`config.mk`:
```
export PLATFORM = ihp-sg13g2
export DESIGN_NAME = alu_result_stage
export DESIGN_NICKNAME = d
export VERILOG_FILES = /design/src/rtl/alu_result_stage.sv
export SDC_FILE = /design/constraint.sdc
export NUM_CORES = 1
export LEC_CHECK = 0
export BUFFER_PORTS_ARGS = -buffer_cell sg13g2_buf_1
export CAP_MARGIN = 10
export CORE_MARGIN = 30
export CORE_UTILIZATION = 62
export CTS_BUF_LIST = sg13g2_buf_2
export CTS_CLUSTER_DIAMETER = 30
export CTS_CLUSTER_SIZE = 4
export DETAILED_ROUTE_END_ITERATION = 10
export PLACE_DENSITY = 0.86
export SLEW_MARGIN = 20
export SYNTH_ARGS = -nofsm -noshare
export SYNTH_HDL_FRONTEND = slang
export SYNTH_SLANG_ARGS = --single-unit
```
`constraint.sdc`:
```
create_clock -name clk -period 3.8 [get_ports clk]
set_input_delay 0.19 -clock clk [delete_from_list [all_inputs] [get_ports clk]]
set_output_delay 0.19 -clock clk [all_outputs]
set_load 0.01 [all_outputs]
```
`src/rtl/alu_result_stage.sv`:
```
// ALU result output stage: tags each result with zero/negative/parity flags and
// buffers up to two results in a skid FIFO, counting delivered results.
module alu_result_stage #(
    parameter int WIDTH = 32,
    parameter int OPW   = 3,
    parameter int CNTW  = 16
) (
    input  logic             clk,
    input  logic             rst_n,
    input  logic             in_valid,
    output logic             in_ready,
    input  logic [WIDTH-1:0] in_result,
    input  logic [OPW-1:0]   in_op,
    output logic             out_valid,
    input  logic             out_ready,
    output logic [WIDTH-1:0] out_result,
    output logic [OPW-1:0]   out_op,
    output logic             out_zero,
    output logic             out_neg,
    output logic             out_parity,
    output logic [CNTW-1:0]  res_count
);

    typedef struct packed {
        logic [OPW-1:0]   op;
        logic             parity;
        logic             neg;
        logic             zero;
        logic [WIDTH-1:0] result;
    } entry_t;

    entry_t          ent_q [2];
    entry_t          ent_d [2];
    entry_t          out_q;
    entry_t          out_d;
    logic            head_q, head_d;
    logic            tail_q, tail_d;
    logic [1:0]      occ_q, occ_d;
    logic [CNTW-1:0] cnt_q, cnt_d;
    logic            push, pop;

    // Handshake: a beat transfers on a side when valid and ready are both high
    // at the rising edge; ready depends only on registered occupancy.
    assign in_ready  = (occ_q != 2'd2);
    assign out_valid = (occ_q != 2'd0);
    assign push      = in_valid & in_ready;
    assign pop       = out_valid & out_ready;

    always_comb begin
        ent_d  = ent_q;
        head_d = head_q;
        tail_d = tail_q;
        occ_d  = occ_q;
        cnt_d  = cnt_q;
        out_d  = out_q;
        if (push) begin
            ent_d[tail_q].op     = in_op;
            ent_d[tail_q].parity = ^in_result;
            ent_d[tail_q].neg    = in_result[WIDTH-1];
            ent_d[tail_q].zero   = (in_result == '0);
            ent_d[tail_q].result = in_result;
            tail_d = ~tail_q;
        end
        if (pop) begin
            head_d = ~head_q;
            if (cnt_q != '1) cnt_d = cnt_q + 1'b1;
        end
        case ({push, pop})
            2'b10:   occ_d = occ_q + 2'd1;
            2'b01:   occ_d = occ_q - 2'd1;
            default: occ_d = occ_q;
        endcase
        // Output register tracks the next head; when the buffer drains it keeps
        // the last delivered entry instead of exposing a stale slot.
        if (occ_d != 2'd0) out_d = ent_d[head_d];
    end

    always_ff @(posedge clk or negedge rst_n) begin
        if (!rst_n) begin
            ent_q[0] <= '0;
            ent_q[1] <= '0;
            out_q    <= '0;
            head_q   <= 1'b0;
            tail_q   <= 1'b0;
            occ_q    <= 2'd0;
            cnt_q    <= '0;
        end else begin
            ent_q[0] <= ent_d[0];
            ent_q[1] <= ent_d[1];
            out_q    <= out_d;
            head_q   <= head_d;
            tail_q   <= tail_d;
            occ_q    <= occ_d;
            cnt_q    <= cnt_d;
        end
    end

    assign out_result = out_q.result;
    assign out_op     = out_q.op;
    assign out_zero   = out_q.zero;
    assign out_neg    = out_q.neg;
    assign out_parity = out_q.parity;
    assign res_count  = cnt_q;

endmodule

```
==> impl_metrics.env, run 1 <==
export IMPL_area_growth_pct=11.7
export IMPL_r2r_end="out_result[26]$_DFFE_PN0P_"
export IMPL_period_share=0.505
export IMPL_max_slew_margin_rel=0.843
export IMPL_worstSetupPathType="flip-flop to flip-flop"
export IMPL_synthCells=434
export IMPL_clockBufferDepth=3
export IMPL_final_layout_size_suffix_gt1_frac=0.0843
export IMPL_tapcell_inserted=0
export IMPL_antenna_found_initial=0
export IMPL_syn_nets=473
export IMPL_hold_class="primary input to flip-flop"
export IMPL_max_stage_delay_ps=260
export IMPL_mostFrequentLayoutCell="mux2_1"
export IMPL_synth_area_sq_um=11100
export IMPL_timing_rr_start="occ_q[0]$_DFF_PN0_"
export IMPL_grt_max_degree=17
export IMPL_final_cell_mix="mux2_1, buf_1, dfrbpq_1"
export IMPL_fp_coreArea_sq_um=17700
export IMPL_combPwrFrac=0.285
export IMPL_seq_area_sq_um=6560
export IMPL_drcViolationCount=0
export IMPL_cts_htree_levels=5
export IMPL_vdd_drop_max_mv=3.18
export IMPL_routed_wl_mm=19.8
export IMPL_path_clk_slew_ps=60
export IMPL_p_per_area_nw_per_um2=403
export IMPL_antenna_cells=0
export IMPL_cts_root_buf="buf_2"
export IMPL_status="complete, but fails checks"
export IMPL_min_from="in_result[23]"
export IMPL_rrSetupSlack_ps=1880
export IMPL_wl_per_cell_um=32.1
export IMPL_crit_path_end_kind="flip-flop"
export IMPL_violations="max-fanout violations"
export IMPL_multi_input_area_sq_um=4110
export IMPL_power_switching_uw=1120
export IMPL_ys_seq_area_frac=0.591
export IMPL_cts_setup_buffers=0
export IMPL_gr_total_overflow=0
export IMPL_period_minus_slack_ps=1920
export IMPL_rsz0062_at_grt="no"
export IMPL_crit_cells=8
export IMPL_num_rows=35
export IMPL_startpoint_type="flip-flop"
export IMPL_intPower_uw=3870
export IMPL_ys_ff_latch=134
export IMPL_startpoint="occ_q[0]$_DFF_PN0_"
export IMPL_setup_viol=0
export IMPL_worstMarginPinSlew_ps=394
export IMPL_viasPerCell=6.28
export IMPL_fin_worst_skew_ps=28.7
export IMPL_yosys_warnings=1
export IMPL_crit_end="out_result[26]$_DFFE_PN0P_"
export IMPL_ios=95
export IMPL_instances_no_fill=617
export IMPL_grt_pass1_wl_mm=30.3
export IMPL_finalMaxSlewViolations=0
export IMPL_hpwl_mm=14.9
export IMPL_p_seq_frac=0.595
export IMPL_p_leak_uw=0.411
export IMPL_ys_flop_type="dfrbpq_1"
export IMPL_io_buffer_count=94
export IMPL_track_usage=0.0717
export IMPL_worst_ep_arrival_time_ps=2200
export IMPL_fp_dieH_um=194
export IMPL_num_vias=3873
export IMPL_path_cells="nand2b_1 -> and3_1 -> buf_1 -> buf_1 -> buf_1 -> mux2_1 -> mux2_1 -> mux2_1"
export IMPL_start_util=0.629
export IMPL_cts_sinks=134
export IMPL_antenna_left=0
export IMPL_crit_family="buffers and inverters"
export IMPL_setup_tns_ps=0
export IMPL_clkPwrFrac=0.120
export IMPL_grt_pass1_vias=4283
export IMPL_place_congestion=0.525
export IMPL_first_iter_violations=220
export IMPL_die_area_sq_um=37600
export IMPL_cp_required_ps=4080
export IMPL_cts_buffers=49
export IMPL_hold_viol=0
export IMPL_num_fill_cells=756
export IMPL_cpMaxStageDelayCell="buf_1"
export IMPL_syn_area_per_cell_sq_um=25.6
export IMPL_clock_latency_ps=420
export IMPL_drv_fanout=1
export IMPL_die_w_um=194
export IMPL_first_pass_iters=4
export IMPL_cts_tree="done"
export IMPL_placed_cells=548
export IMPL_clock_fmax_mhz=522
export IMPL_swShare=0.225
export IMPL_crit_fanout=8
export IMPL_max_cap_violations=0
export IMPL_reg2reg_depth=8
export IMPL_yosys_cell_types_count=28
export IMPL_cp_buffers_inverters=3
export IMPL_nNetsFinal=652
==> cells by family (layout without fill, tap and decap cells) <==
kind of cell / count (synthesis) / count (layout) / synth area share
muxes: 150 / 150 / 0.245
DFF: 134 / 134 / 0.591
and+or+nand+nor: 60 / 60 / 0.0513
xor gates and xnor gates: 45 / 45 / 0.0589
buffers and inverters: 28 / 211 / 0.0384
AOI/OAI and AO/OA: 17 / 17 / 0.0147
==> synth_stat cells (2+ instances only) <==
cell type / instances / area (sq um)
mux2_1: 150 / 2720
dfrbpq_1: 134 / 6560
xnor2_1: 38 / 552
buf_8: 11 / 259
a21oi_1: 9 / 81.6
nand2_1: 9 / 65.3
nor4_1: 9 / 98.0
nor2_1: 8 / 58.1
nand3_1: 7 / 63.5
xor2_1: 7 / 102
buf_4: 6 / 87.1
nand4_1: 6 / 65.3
o21ai_1: 6 / 54.4
nand2b_1: 5 / 45.4
buf_2: 4 / 36.3
inv_1: 4 / 21.8
nor2b_1: 4 / 36.3
buf_1: 3 / 21.8
and2_1: 2 / 18.1
and4_1: 2 / 29.0
nand3b_1: 2 / 25.4
nor3_1: 2 / 18.1
==> state kept, by name (all words and copies together), names as in the netlist <==
register and cells:
out_zero 1, tail_q 1, res_count 16, ent_q 76, out_op 3, occ_q 2, head_q 1, out_neg 1
out_parity 1, out_result 32
==> how the worst min path moves through the flow <==
stage | endpoint | slack (ps) | depth (start not counted)
3_5_place_dp | res_count[10]$_DFFE_PN0P_ | 280 | 1
2_1_floorplan | ent_q[32]$_DFF_PN0_ | 270 | 2
4_1_cts | ent_q[75]$_DFF_PN0_ | 7 | 2
3_3_place_gp | res_count[9]$_DFFE_PN0P_ | 280 | 1
5_1_grt | ent_q[9]$_DFF_PN0_ | 2 | 2
6_report | ent_q[23]$_DFF_PN0_ | 40 | 2
==> power groups by stage <==
stage	clock (uW)	sequential, uW	combinational (uW)
2_1_floorplan	0	2990	1090
3_3_place_gp	0	2980	1390
4_1_cts	598	2980	1440
3_5_place_dp	0	3000	1420
6_report	599	2970	1420
5_1_grt	665	3010	1550
==> routing by layer <==
layer | vias to the layer above | wire length (um) | share of wire | GRT usage
Metal1 | 1987 | - | - | -
Metal2 | 1829 | 10600 | 0.53 | 0.180
Metal3 | 57 | 8900 | 0.45 | 0.113
Metal4 | 0 | 349 | 0.018 | 0.000602
Metal5 | - | 0 | 0 | 0
==> cell type report <==
| class | instances | share of cell area |
|---|---|---|
| inverter | 4 | 0.00176 |
| sequential | 134 | 0.529 |
| timing repair buffer | 152 | 0.0992 |
| multi-input combinational | 272 | 0.331 |
| clock inverter | 6 | 0.00263 |
| clock buffer | 49 | 0.0358 |
==> repair_timing <==
item | 4_1_cts | 5_1_grt
hold buffers | 3 | 11
hold endpoints to repair | 4 | 17
endpoints found under the setup margin | 0 | 0
gates resized for setup | 0 | 0
==> through the flow <==
step | hold slack (ps) | util | setup slack (ps) | power, uW | instance area [sq um]
after detailed placement | 285 | 0.662 | 1910 | 4420 | 11700
after CTS | 7.50 | 0.692 | 1870 | 5010 | 12200
after floorplan | 268 | - | 2570 | 4080 | 11100
final | 40.6 | 0.702 | 1880 | 4990 | 12400
after global routing | 1.98 | 0.702 | 1760 | 5230 | 12400
after global placement | 276 | 0.662 | 1990 | 4370 | 11700
No activity file was read; power rests on OpenSTA's default activity.
==> run 2, diff against run 1 <==
ABC_AREA = 1   (was not set)
CORE_UTILIZATION = 53   (was 62)
PLACE_DENSITY = 0.78   (was 0.86)
clock period = 1.6 ns   (was 3.8 ns; I/O delays follow)
==> run 2 against run 1 <==
Effect of this change: the flow still finishes with violations (max-fanout violations); register-to-register slack got worse by 1900 ps; synthesized cell count rose by 61%; sequential share of layout area shrank 5.8 points; non-clock buffer count is 89 higher; global-route usage grew 0.29 points; clock power is 140% higher; hold slack better by 41 ps; sequential power grew 140%; clock-buffer cell count is the same; fmax rose by 21%; design area grew 12%.
==> impl_metrics.env, run 2 <==
export IMPL_status="complete, but fails checks"
export IMPL_violations="max-fanout violations"
export IMPL_synth_top_area_frac=0.572
export IMPL_power_total_uw=13000
export IMPL_start_util=0.544
export IMPL_antenna_cells=0
export IMPL_startpoint_type="flip-flop"
export IMPL_synthCells=698
export IMPL_synth_comb_area_leader="simple AND/OR/NAND/NOR gates"
export IMPL_fin_worst_skew_ps=22.7
export IMPL_path_clk_slew_ps=50
export IMPL_path_cells="nand2_2 -> nor2b_2 -> nand2_2 -> nor2b_2 -> nand2_2 -> nor2b_2 -> nand2_2 -> nor2b_2 -> nand4_1 -> nor2b_2 -> nand3_1 -> buf_2 -> buf_8 -> nand3_1 -> nand2_1"
export IMPL_crit_fanout=8
export IMPL_min_from="out_ready"
export IMPL_post_synth_and_or_nand_nor_area_fraction=0.184
export IMPL_viasPerCell=5.81
export IMPL_crit_path_end_kind="flip-flop"
export IMPL_period_share=0.989
export IMPL_period_minus_slack_ps=1580
export IMPL_grt_max_degree=17
export IMPL_cts_buffers=49
export IMPL_synth_xor_area_share=0.0696
export IMPL_yosys_top_cells_count="nand2_1, dfrbpq_1, o21ai_1"
export IMPL_placed_cell_area_sq_um=12700
export IMPL_cts_root_buf="buf_2"
export IMPL_routed_wl_mm=24.2
export IMPL_tapcell_inserted=0
export IMPL_final_cell_mix="buf_1, nand2_1, dfrbpq_1"
export IMPL_fin_area_sq_um=13900
export IMPL_clock_fmax_mhz=632
export IMPL_clockBufferDepth=3
export IMPL_final_layout_size_suffix_gt1_frac=0.104
export IMPL_die_area_sq_um=42900
export IMPL_max_cap_violations=0
export IMPL_rrSetupSlack_ps=20
export IMPL_reg2reg_depth=15
export IMPL_hold_depth=4
export IMPL_nNetsFinal=993
export IMPL_cp_required_ps=1900
export IMPL_setup_viol=0
export IMPL_max_slew_margin_rel=0.900
export IMPL_max_stage_delay_ps=200
export IMPL_ys_seq_area_frac=0.572
export IMPL_p_per_area_nw_per_um2=933
export IMPL_area_growth_pct=21.5
export IMPL_ys_ff_latch=134
export IMPL_seq_area_sq_um=6570
export IMPL_vdd_drop_max_mv=9.93
export IMPL_hpwl_mm=18.0
export IMPL_cts_htree_levels=5
export IMPL_worstSetupPathType="flip-flop to flip-flop"
export IMPL_gr_total_overflow=0
export IMPL_syn_nets=737
export IMPL_grt_pass1_wl_mm=37.0
export IMPL_hold_path_endpoint="head_q$_DFF_PN0_"
export IMPL_regMostFlops="ent_q"
export IMPL_io_buffer_count=94
export IMPL_rsz0062_at_grt="yes"
export IMPL_hold_class="primary input to flip-flop"
export IMPL_cpMaxStageDelayCell="dfrbpq_2"
export IMPL_first_pass_iters=4
export IMPL_mostFrequentLayoutCell="buf_1"
export IMPL_grt_pass1_vias=5650
export IMPL_place_congestion=0.545
export IMPL_antenna_found_initial=0
export IMPL_track_usage=0.0746
export IMPL_num_rows=38
export IMPL_synth_mux_area_frac=0.00316
export IMPL_fp_dieH_um=207
export IMPL_yosysMostFrequentCell="nand2_1"
export IMPL_num_fill_cells=1030
export IMPL_yosys_warnings=1
export IMPL_finalMaxSlewViolations=0
export IMPL_ys_flop_type="dfrbpq_1"
export IMPL_multi_input_area_sq_um=4340
export IMPL_antenna_left=0
export IMPL_cts_tree="done"
export IMPL_worstMarginPinSlew_ps=251
export IMPL_hold_viol=0
export IMPL_syn_area_per_cell_sq_um=16.4
export IMPL_ys_top_cells_by_area="dfrbpq_1, nand2_1, o21ai_1"
export IMPL_synth_compound_area_frac=0.120
export IMPL_drv_fanout=1
export IMPL_r2r_end="res_count[2]$_DFFE_PN0P_"
export IMPL_clock_latency_ps=440
export IMPL_synth_top_area_cell="dfrbpq_1"
export IMPL_first_iter_violations=372
export IMPL_largest_reg_flops=76
export IMPL_fp_coreArea_sq_um=21100
export IMPL_die_w_um=207
export IMPL_timing_rr_start="res_count[0]$_DFFE_PN0P_"
export IMPL_wl_per_cell_um=25.3
export IMPL_path_common_cell="nor2b_2"
export IMPL_num_vias=5566
export IMPL_p_leak_uw=0.533
export IMPL_drcViolationCount=0
export IMPL_yosys_cell_types_count=23
export IMPL_ios=95
export IMPL_worst_ep_arrival_time_ps=1880
export IMPL_cts_sinks=134
export IMPL_synth_area_sq_um=11500
[run 2: cell count changes in the layout (fill, tap and decap cells not counted), moves of 31 or more]
cell	previous run	this run
nand2_1	9	148
buf_1	138	171
o21ai_1	6	109
inv_1	10	58
a21oi_1	9	40
nor2_1	8	42
nand2b_1	5	37
mux2_1	150	2
[run 2: routing by layer]
layer | vias to the layer above | wire [um] | global-route usage
Metal1 | 2870 | - | -
Metal2 | 2566 | 13500 | 0.199
Metal3 | 130 | 9820 | 0.108
Metal4 | 0 | 858 | 0.00144
Metal5 | - | 0 | 0
[run 2: logic make-up (layout without fill, tap and decap cells)]
kind of cell    after synthesis  in the layout
compound gates              151            151
xor+xnor                     55             55
buf+inv                      89            349
flops                       134            134
mux                           2              2
simple gates                267            267
[run 2: cell type report]
cell class                      instances  share of cell area
Clock buffer                           49              0.0319
Clock inverter                          6             0.00234
Inverter                               53              0.0208
Multi-Input combinational cell        475               0.311
Sequential cell                       134               0.471
Timing Repair Buffer                  241               0.163
[run 2: worst max-delay path: cells and delay by family (launching register included)]
kind                   cells  cell delay [ps]
buffers and inverters      2              210
DFF                        1              200
and+or+nand+nor           13             1050
[run 2: how the worst max path moves through the flow]
stage | start | endpoint | slack [ps] | cells past startpoint
3_5_place_dp | res_count[0]$_DFFE_PN0P_ | res_count[2]$_DFFE_PN0P_ | -100 | 15
2_1_floorplan | res_count[0]$_DFFE_PN0P_ | res_count[0]$_DFFE_PN0P_ | 30 | 15
3_3_place_gp | res_count[1]$_DFFE_PN0P_ | res_count[9]$_DFFE_PN0P_ | 30 | 15
6_report | res_count[0]$_DFFE_PN0P_ | res_count[2]$_DFFE_PN0P_ | 20 | 15
5_1_grt | res_count[0]$_DFFE_PN0P_ | res_count[2]$_DFFE_PN0P_ | -80 | 15
4_1_cts | res_count[0]$_DFFE_PN0P_ | res_count[12]$_DFFE_PN0P_ | 3 | 17
[run 2: timing repair]
item,4_1_cts,5_1_grt
hold endpoints to repair,74,0
gates cloned,0,0
hold buffers,36,0
setup buffers,8,6
setup endpoints to repair,8,48
pin swaps,1,10
resized for setup,3,18
[run 2: stage by stage]
stage          hold slack, ps  instances  setup slack (ps)  TNS (ps)  utilization
6_report                 81.9        958              18.2         0        0.661
3_5_place_dp              280        855             -99.8      -619        0.602
5_1_grt                  41.1        958             -84.0      -833        0.661
2_1_floorplan             177        698              31.4         0            -
3_3_place_gp              274        854              32.8         0        0.602
4_1_cts                  15.4        954              3.46         0        0.656
[run 2: where the power goes]
group	internal (uW)	switching (uW)	total, uW
sequential	6680	352	7030
combinational	1880	2630	4520
clock	612	840	1450
